`src/rtl/vga_timing.sv`:
```
// VGA raster timing generator: free-running pixel/line counters decoded into registered
// coordinate, visible-area, sync, frame-boundary and frame-count outputs.
module vga_timing #(
    parameter int H_ACTIVE = 640,
    parameter int H_FP     = 16,
    parameter int H_SYNC   = 96,
    parameter int H_BP     = 48,
    parameter int V_ACTIVE = 480,
    parameter int V_FP     = 10,
    parameter int V_SYNC   = 2,
    parameter int V_BP     = 33
) (
    input  logic       clk,
    input  logic       rst_n,
    output logic [9:0] col,
    output logic [9:0] row,
    output logic       valid,
    output logic       hsync,
    output logic       vsync,
    output logic       screen_reset,
    output logic [7:0] frame_cnt
);

    localparam int H_TOTAL = H_ACTIVE + H_FP + H_SYNC + H_BP;
    localparam int V_TOTAL = V_ACTIVE + V_FP + V_SYNC + V_BP;

    localparam logic [9:0] H_VIS      = 10'(H_ACTIVE);
    localparam logic [9:0] H_LAST     = 10'(H_TOTAL - 1);
    localparam logic [9:0] HS_START   = 10'(H_ACTIVE + H_FP);
    localparam logic [9:0] HS_END     = 10'(H_ACTIVE + H_FP + H_SYNC);
    localparam logic [9:0] V_VIS      = 10'(V_ACTIVE);
    localparam logic [9:0] V_LAST     = 10'(V_TOTAL - 1);
    localparam logic [9:0] VS_START   = 10'(V_ACTIVE + V_FP);
    localparam logic [9:0] VS_END     = 10'(V_ACTIVE + V_FP + V_SYNC);

    logic [9:0] h_cnt;
    logic [9:0] v_cnt;
    logic [9:0] h_next;
    logic [9:0] v_next;
    logic       h_wrap;
    logic       vis_d;
    logic       hsync_d;
    logic       vsync_d;
    logic       pulse_d;

    // Next-count logic: the line counter only moves on the cycle the pixel counter wraps.
    always_comb begin
        h_wrap = (h_cnt == H_LAST);
        h_next = h_wrap ? 10'd0 : h_cnt + 10'd1;
        v_next = v_cnt;
        if (h_wrap) begin
            v_next = (v_cnt == V_LAST) ? 10'd0 : v_cnt + 10'd1;
        end
    end

    // Decode from the current counters; the registers below line everything up one cycle later.
    always_comb begin
        vis_d   = (h_cnt < H_VIS) && (v_cnt < V_VIS);
        hsync_d = !((h_cnt >= HS_START) && (h_cnt < HS_END));
        vsync_d = !((v_cnt >= VS_START) && (v_cnt < VS_END));
        pulse_d = (h_cnt == 10'd0) && (v_cnt == V_VIS);
    end

    always_ff @(posedge clk) begin
        if (!rst_n) begin
            h_cnt        <= 10'd0;
            v_cnt        <= 10'd0;
            col          <= 10'd0;
            row          <= 10'd0;
            valid        <= 1'b0;
            hsync        <= 1'b1;
            vsync        <= 1'b1;
            screen_reset <= 1'b0;
            frame_cnt    <= 8'd0;
        end else begin
            h_cnt        <= h_next;
            v_cnt        <= v_next;
            col          <= h_cnt;
            row          <= v_cnt;
            valid        <= vis_d;
            hsync        <= hsync_d;
            vsync        <= vsync_d;
            screen_reset <= pulse_d;
            // Counted on the same edge the pulse is raised, so both read consistently.
            if (pulse_d) begin
                frame_cnt <= frame_cnt + 8'd1;
            end
        end
    end

endmodule
```
`config.mk`:
```
export PLATFORM = ihp-sg13g2
export DESIGN_NAME = vga_timing
export DESIGN_NICKNAME = d
export VERILOG_FILES = /design/src/rtl/vga_timing.sv
export SDC_FILE = /design/constraint.sdc
export NUM_CORES = 1
export LEC_CHECK = 0
export BUFFER_PORTS_ARGS = -buffer_cell sg13g2_buf_4
export CORE_MARGIN = 20
export CORE_UTILIZATION = 60
export DETAILED_ROUTE_END_ITERATION = 10
export HOLD_SLACK_MARGIN = 0.03
export PLACE_DENSITY = 0.85
export SLEW_MARGIN = 20
export SYNTH_ARGS = -nofsm -noshare
export SYNTH_HDL_FRONTEND = slang
export SYNTH_SLANG_ARGS = --single-unit
```
`constraint.sdc`:
```
create_clock -name clk -period 3 [get_ports clk]
set_input_delay 0.3 -clock clk [delete_from_list [all_inputs] [get_ports clk]]
set_output_delay 0.3 -clock clk [all_outputs]
set_load 0.01 [all_outputs]
```
==> results of run 1 <==
==> synth_stat cells <==
| library cell | number |
|---|---|
| a22oi_1 | 2 |
| buf_2 | 5 |
| o21ai_1 | 6 |
| xnor2_1 | 5 |
| or3_1 | 2 |
| nand2_1 | 12 |
| buf_4 | 1 |
| or4_1 | 1 |
| nand3b_1 | 1 |
| nand3_1 | 4 |
| and4_1 | 2 |
| nand4_1 | 13 |
| buf_1 | 4 |
| mux2_1 | 11 |
| tiehi | 1 |
| nand2b_1 | 2 |
| nor3_2 | 1 |
| and2_1 | 24 |
| a21oi_1 | 2 |
| nor2b_1 | 5 |
| nand2_2 | 1 |
| nor2_1 | 36 |
| nor4_1 | 10 |
| nor3_1 | 8 |
| inv_1 | 7 |
| xor2_1 | 5 |
| and3_1 | 2 |
| buf_8 | 1 |
| nor4_2 | 2 |
| dfrbpq_1 | 52 |
==> kinds of logic after synthesis <==
kind of cell,after synthesis,synth area share (%)
AO/OA/AOI/OAI,10,2.187
XOR/XNOR,10,3.367
buffers and inverters,18,3.493
flip-flops,52,59.09
multiplexers,11,4.630
other,1,0.1684
AND/OR/NAND/NOR,126,27.06
==> metrics by stage <==
stage                     power, mW  std cells  setup WS (ns)  hold slack (ns)  util, %
after global placement       0.9956        311          1.561           0.3260    76.35
after floorplan              0.9862        279          1.840           0.2844        -
after detailed placement     0.9969        311          1.454           0.3307    76.35
final                         1.237        324          1.447           0.3316    78.63
after CTS                     1.245        324          1.444           0.3309    78.63
after global routing          1.274        324          1.270           0.3471    78.63
==> power breakdown <==
part | internal, mW | switching, mW | total (mW)
clock network | 0.114 | 0.137 | 0.252
registers | 0.941 | 0.00527 | 0.947
logic | 0.0132 | 0.0257 | 0.0389
==> critical path, cell delays in order (launching register included) <==
cell and delay, ns:
dfrbpq_1 0.26, and4_1 0.29, nand4_1 0.42, nor4_1 0.26
mux2_1 0.21
==> sequential cells by signal, indices dropped and copies added, names as in the netlist <==
register and count:
vsync 1, frame_cnt 8, col 10, v_cnt 10
hsync 1, screen_reset 1, h_cnt 10, row 10
valid 1
==> layout make-up <==
class	count	share of cell area, %
Sequential cell	52	48.31
Multi-Input combinational cell	157	30.45
Timing Repair Buffer	43	10.46
Tie cell	52	7.158
Clock buffer	9	2.478
Inverter	7	0.7226
Clock inverter	4	0.4129
==> routing by layer <==
layer,wire length [um],part of all wire [%],vias to the layer above,global-route usage (%)
Metal1,-,-,958,-
Metal2,3776,56,782,17.34
Metal3,2733,41,57,9.083
Metal4,229,3.4,0,0.09031
Metal5,0,0,-,0
==> worst paths after layout <==
kind / startpoint / to / slack, ns / cells after the start
max: v_cnt[5] / frame_cnt[5] / 1.45 / 4
min reg2reg: v_cnt[8] / row[8] / 0.34 / 1
min: rst_n / row[0] / 0.33 / 3
max reg2reg: v_cnt[5] / frame_cnt[5] / 1.45 / 4
==> out/metrics.yaml, run 1 <==
seq_area_sq_um: 2547
synthDistinctLibCells: 30
first_global_vias: 1835
wl_um: 6739
vias_per_cell: 5.546
clock.fmax_mhz: 643.8
final_area_sq_um: 5273
setup_viol: 0
coreArea_sq_um: 6706
overflow: 0
synth-seq-cells: 52
worstPathRequired_ns: 3.11
grt_first_pass_wirelength_um: 11320
syn_inst: 228
placed_area_sq_um: 5120
drc_errors: 0
antenna_found_initial: 0
cp-end-kind: "register"
hold_viol_final: 0
peakVddDrop_v: 0.001786
status: "complete, no violations"
drtIter0Drc: 122
syn_area_sq_um: 4311
clock_path_buffers: 2
final_cell_mix: "dfrbpq_1, tiehi, buf_4"
start_util_pct: 64.29
cp-start-kind: "register"
areaGrowthSynthToFinish_pct: 22.31
cts.reportedPaths.clkPinSlew_ns: 0.05
synth_area_leaders: "dfrbpq_1, nor2_1, and2_1"
rows: 21
yosys.area.top_type_share_pct: 59.09
tapCellCount: 0
hp-class: "input pin to register"
hpwl_um: 5408
period_share_pct: 51.78
slew_headroom_pct: 82.42
syn_area_per_cell_sq_um: 18.91
rsz0062_at_grt: "no"
dr_total_vias: 1797
critPathMaxFanout: 8
cts_tree: "built"
drv_fanout: 0
worst_pin_slew_ns: 0.4409
drv_cap: 0
layout_min_cycle_time_ns: 1.553
layout-drive-gt1-share_pct: 14.20
ctsRootBufferMaster: "buf_4"
grt_max_degree: 9
ys_seq_area_share_pct: 59.09
finalSetupTns_ns: 0
clk_latency_ns: 0.22
portBuffers: 33
final_max_slew_viol_count: 0
die_area_sq_um: 15570
wl_per_cell_um: 20.80
diodes: 0
fin_skew_ns: 0.003429
ys_warn_count: 1
die-width_um: 124.8
fillers: 284
gp_congestion: 0.4947
worstSetupPathType: "register to register"
power_leakage_nw: 119.2
dr.pass1.iters: 4
postCtsSetupRepairBufs: 0
postCtsHoldBufs: 0
grt_usage_pct: 6.362
fp.dieH_um: 124.8
ioPinCount: 34
htreeDepth: 3
cts_made_buffers: 9
cts.repair.resized: 0
multi_input_area_sq_um: 1606
nets: 324
drt.antenna.violating_nets: 0
crit_arrival_ns: 1.66
power_density_nw_per_um2: 234.7
clkSinkCount: 52
synth_top_area_cell: "dfrbpq_1"
No activity file was read; power rests on OpenSTA's default activity.
==> inputs of run 2 (changes only) <==
- ABC_AREA: not set -> 1
- CORE_UTILIZATION: 60 -> 51
- PLACE_DENSITY: 0.85 -> 0.77
- clock period: 3 -> 1.4 ns (I/O delays scaled with it)
==> run 2 against run 1 <==
Net effect: design area down 0.59%; non-clock buffer count shrank 2; die area up 10%; clock skew down 0.0011 ns; total power rose by 110%; wire length shrank 6.4%; critical path depth increased by 3; maximum frequency grew 27%; final cell count is 10% higher; clock power is 120% higher; highest routed layer unchanged.
==> out/metrics.yaml, run 2 <==
portBuffers: 33  # unchanged
diodes: 0  # unchanged
ff2ff_path_depth: 7  # +3
cp-endpoint: "v_cnt[6]"
cts_made_buffers: 9  # unchanged
hp-class: "input pin to register"
tapCellCount: 0  # unchanged
cts.repair.resized: 0  # unchanged
htreeDepth: 3  # unchanged
fp.dieH_um: 131.0  # +5.0%
antenna_found_initial: 0  # unchanged
power_leakage_nw: 191.2  # +60%
power_density_nw_per_um2: 498.6  # +110%
setup_viol: 0  # unchanged
drv_cap: 0  # unchanged
first_global_vias: 1807  # -1.5%
multi_input_area_sq_um: 1390  # -13%
nets: 358  # +10%
rsz0062_at_grt: "no"
critPathMaxFanout: 8  # unchanged
ff2ff_setup_slack_ns: 0.18  # -1.27 ns
ys_warn_count: 1  # unchanged
synth_top_area_cell: "dfrbpq_1"
placed_area_sq_um: 5089  # -0.60%
syn_area_sq_um: 4226  # -2.0%
power_frac_comb_pct: 2.3  # -0.8 points
dr_total_vias: 1710  # -4.8%
cts.reportedPaths.clkPinSlew_ns: 0.05  # about the same
grt_usage_pct: 5.444  # -0.92 points
synth-seq-cells: 52  # unchanged
rows: 23  # +9.5%
drc_errors: 0  # unchanged
gp_congestion: 0.4926  # -0.42%
synthFlopType: "dfrbpq_1"
cp-start-kind: "register"
postCtsSetupRepairBufs: 0  # unchanged
status: "complete, no violations"
drt.antenna.violating_nets: 0  # unchanged
fin_skew_ns: 0.002307  # -0.001121 ns
final_max_slew_viol_count: 0  # unchanged
drtIter0Drc: 99  # -19%
yosys.area.top_type_share_pct: 60.28  # +1.2 points
crit_start: "h_cnt[2]"
slew_headroom_pct: 90.63  # +8.2 points
syn_inst: 258  # +13%
layout-drive-gt1-share_pct: 20.11  # +5.9 points
layout_min_cycle_time_ns: 1.219  # -0.3345 ns
worst_pin_slew_ns: 0.2349  # -0.2060 ns
clkSinkCount: 52  # unchanged
drv_fanout: 0  # unchanged
grt_max_degree: 9  # unchanged
overflow: 0  # unchanged
yosys-top-cells-count: "dfrbpq_1, nand2_1, inv_1"
p_clk_share_pct: 20.8  # +0.5 points
die_area_sq_um: 17170  # +10%
hpwl_um: 5134  # -5.1%
r2r_start: "h_cnt[2]"
ioPinCount: 34  # unchanged
fillers: 396  # +39%
peakVddDrop_v: 0.008339  # +370%
final_cell_mix: "dfrbpq_1, tiehi, nand2_1"
start_util_pct: 53.58  # -11 points
cp-end-kind: "register"
clock.fmax_mhz: 820.5  # +27%
postCtsHoldBufs: 0  # unchanged
ys_seq_area_share_pct: 60.28  # +1.2 points
seq_area_sq_um: 2547  # unchanged
period_share_pct: 87.06  # +35 points
dr.pass1.iters: 4  # unchanged
final_area_sq_um: 5242  # -0.59%
clock_path_buffers: 2  # unchanged
finalSetupTns_ns: 0  # unchanged
seqPwrFrac_pct: 76.9  # +0.4 points
worstSetupPathType: "register to register"
areaGrowthSynthToFinish_pct: 24.04
p_int_mw: 2.267  # +110%
synth.most_common_cell: "dfrbpq_1"
cts_tree: "built"
wl_um: 6307  # -6.4%
wl_per_cell_um: 17.62  # -15%
grt_first_pass_wirelength_um: 10660  # -5.8%
p_switching_uw: 346.6  # +110%
coreArea_sq_um: 7887  # +18%
syn_area_per_cell_sq_um: 16.38  # -13%
worstPathRequired_ns: 1.50  # -1.61 ns
die-width_um: 131.0  # +5.0%
vias_per_cell: 4.777  # -14%
synthDistinctLibCells: 24  # -20%
clk_latency_ns: 0.23  # about the same
crit_arrival_ns: 1.32  # -0.34 ns
synth_area_leaders: "dfrbpq_1, nand2_1, nor2_1"
switching_share_pct: 13.26  # -0.31 points
ctsRootBufferMaster: "buf_4"
hold_viol_final: 0  # unchanged
r2r-end: "v_cnt[6]"
## run 2: cell types whose count changed in the layout (fill, tap and decap cells not counted), sizes merged, moves of 5 or more
cell and change:
and2 -24, inv +35, mux2 -11, nand2 +41
nand3 +5, nand4 -12, nor2 +8, nor3 +19
nor4 -10, xnor2 -5, xor2 -5
## run 2: logic make-up (layout without fill, tap and decap cells)
| group | Yosys count | in the layout | share of synthesized area, % |
|---|---|---|---|
| and+or+nand+nor | 147 | 147 | 30.53 |
| DFF | 52 | 52 | 60.28 |
| buffers and inverters | 47 | 96 | 6.655 |
| AOI/OAI and AO/OA | 11 | 11 | 2.362 |
| other | 1 | 52 | 0.1717 |
## run 2: layout make-up
| cell class | instances | share of cell area (%) |
|---|---|---|
| tie cells | 52 | 7.200 |
| clock buffers | 9 | 2.492 |
| inverters | 42 | 4.534 |
| repair buffers | 41 | 10.25 |
| flip-flops and latches | 52 | 48.60 |
| clock inverters | 4 | 0.4154 |
| multi-input cells | 158 | 26.51 |
## run 2: critical path, cell delays in order (launching register included)
cell and delay [ns]:
dfrbpq_1 0.24, inv_2 0.07, nor4_2 0.22, nand3_1 0.15, buf_1 0.19, nor2_1 0.11
nor2_1 0.06, nor3_2 0.06
## run 2: per-stage QoR
step / power, mW / std cells / util, % / hold WS, ns / setup slack [ns]
finish: 2.614 / 358 / 66.46 / 0.08567 / 0.1812
global route: 2.699 / 358 / 66.46 / 0.07580 / 0.03328
CTS: 2.634 / 358 / 66.46 / 0.08196 / 0.1847
detailed placement: 2.096 / 345 / 64.53 / 0.2790 / 0.2057
global placement: 2.095 / 345 / 64.53 / 0.2791 / 0.2440
floorplan: 2.076 / 309 / - / 0.2595 / 0.4234
## run 2: power by group through the flow
| stage | sequential (mW) | combinational, mW | clock [mW] |
|---|---|---|---|
| finish | 2.01 | 0.0607 | 0.543 |
| CTS | 2.01 | 0.0591 | 0.566 |
| global route | 2.01 | 0.0709 | 0.621 |
| detailed placement | 2.04 | 0.0589 | 0 |
| global placement | 2.04 | 0.0585 | 0 |
| floorplan | 2.04 | 0.0394 | 0 |
## run 2: worst min-delay path by stage
stage	startpoint	end	slack, ns	cells after the start
floorplan	rst_n	v_cnt[6]	0.26	2
global placement	h_cnt[1]	col[1]	0.28	2
detailed placement	h_cnt[1]	col[1]	0.28	2
CTS	rst_n	row[8]	0.08	3
global route	rst_n	row[8]	0.08	3
finish	rst_n	row[8]	0.09	3
## run 2: per-layer routing
layer / up-vias / global-route usage (%) / wire [um]
Metal5: - / 0 / 0
Metal4: 0 / 0 / 84
Metal1: 990 / - / -
Metal2: 706 / 14.41 / 3599
Metal3: 14 / 8.169 / 2623
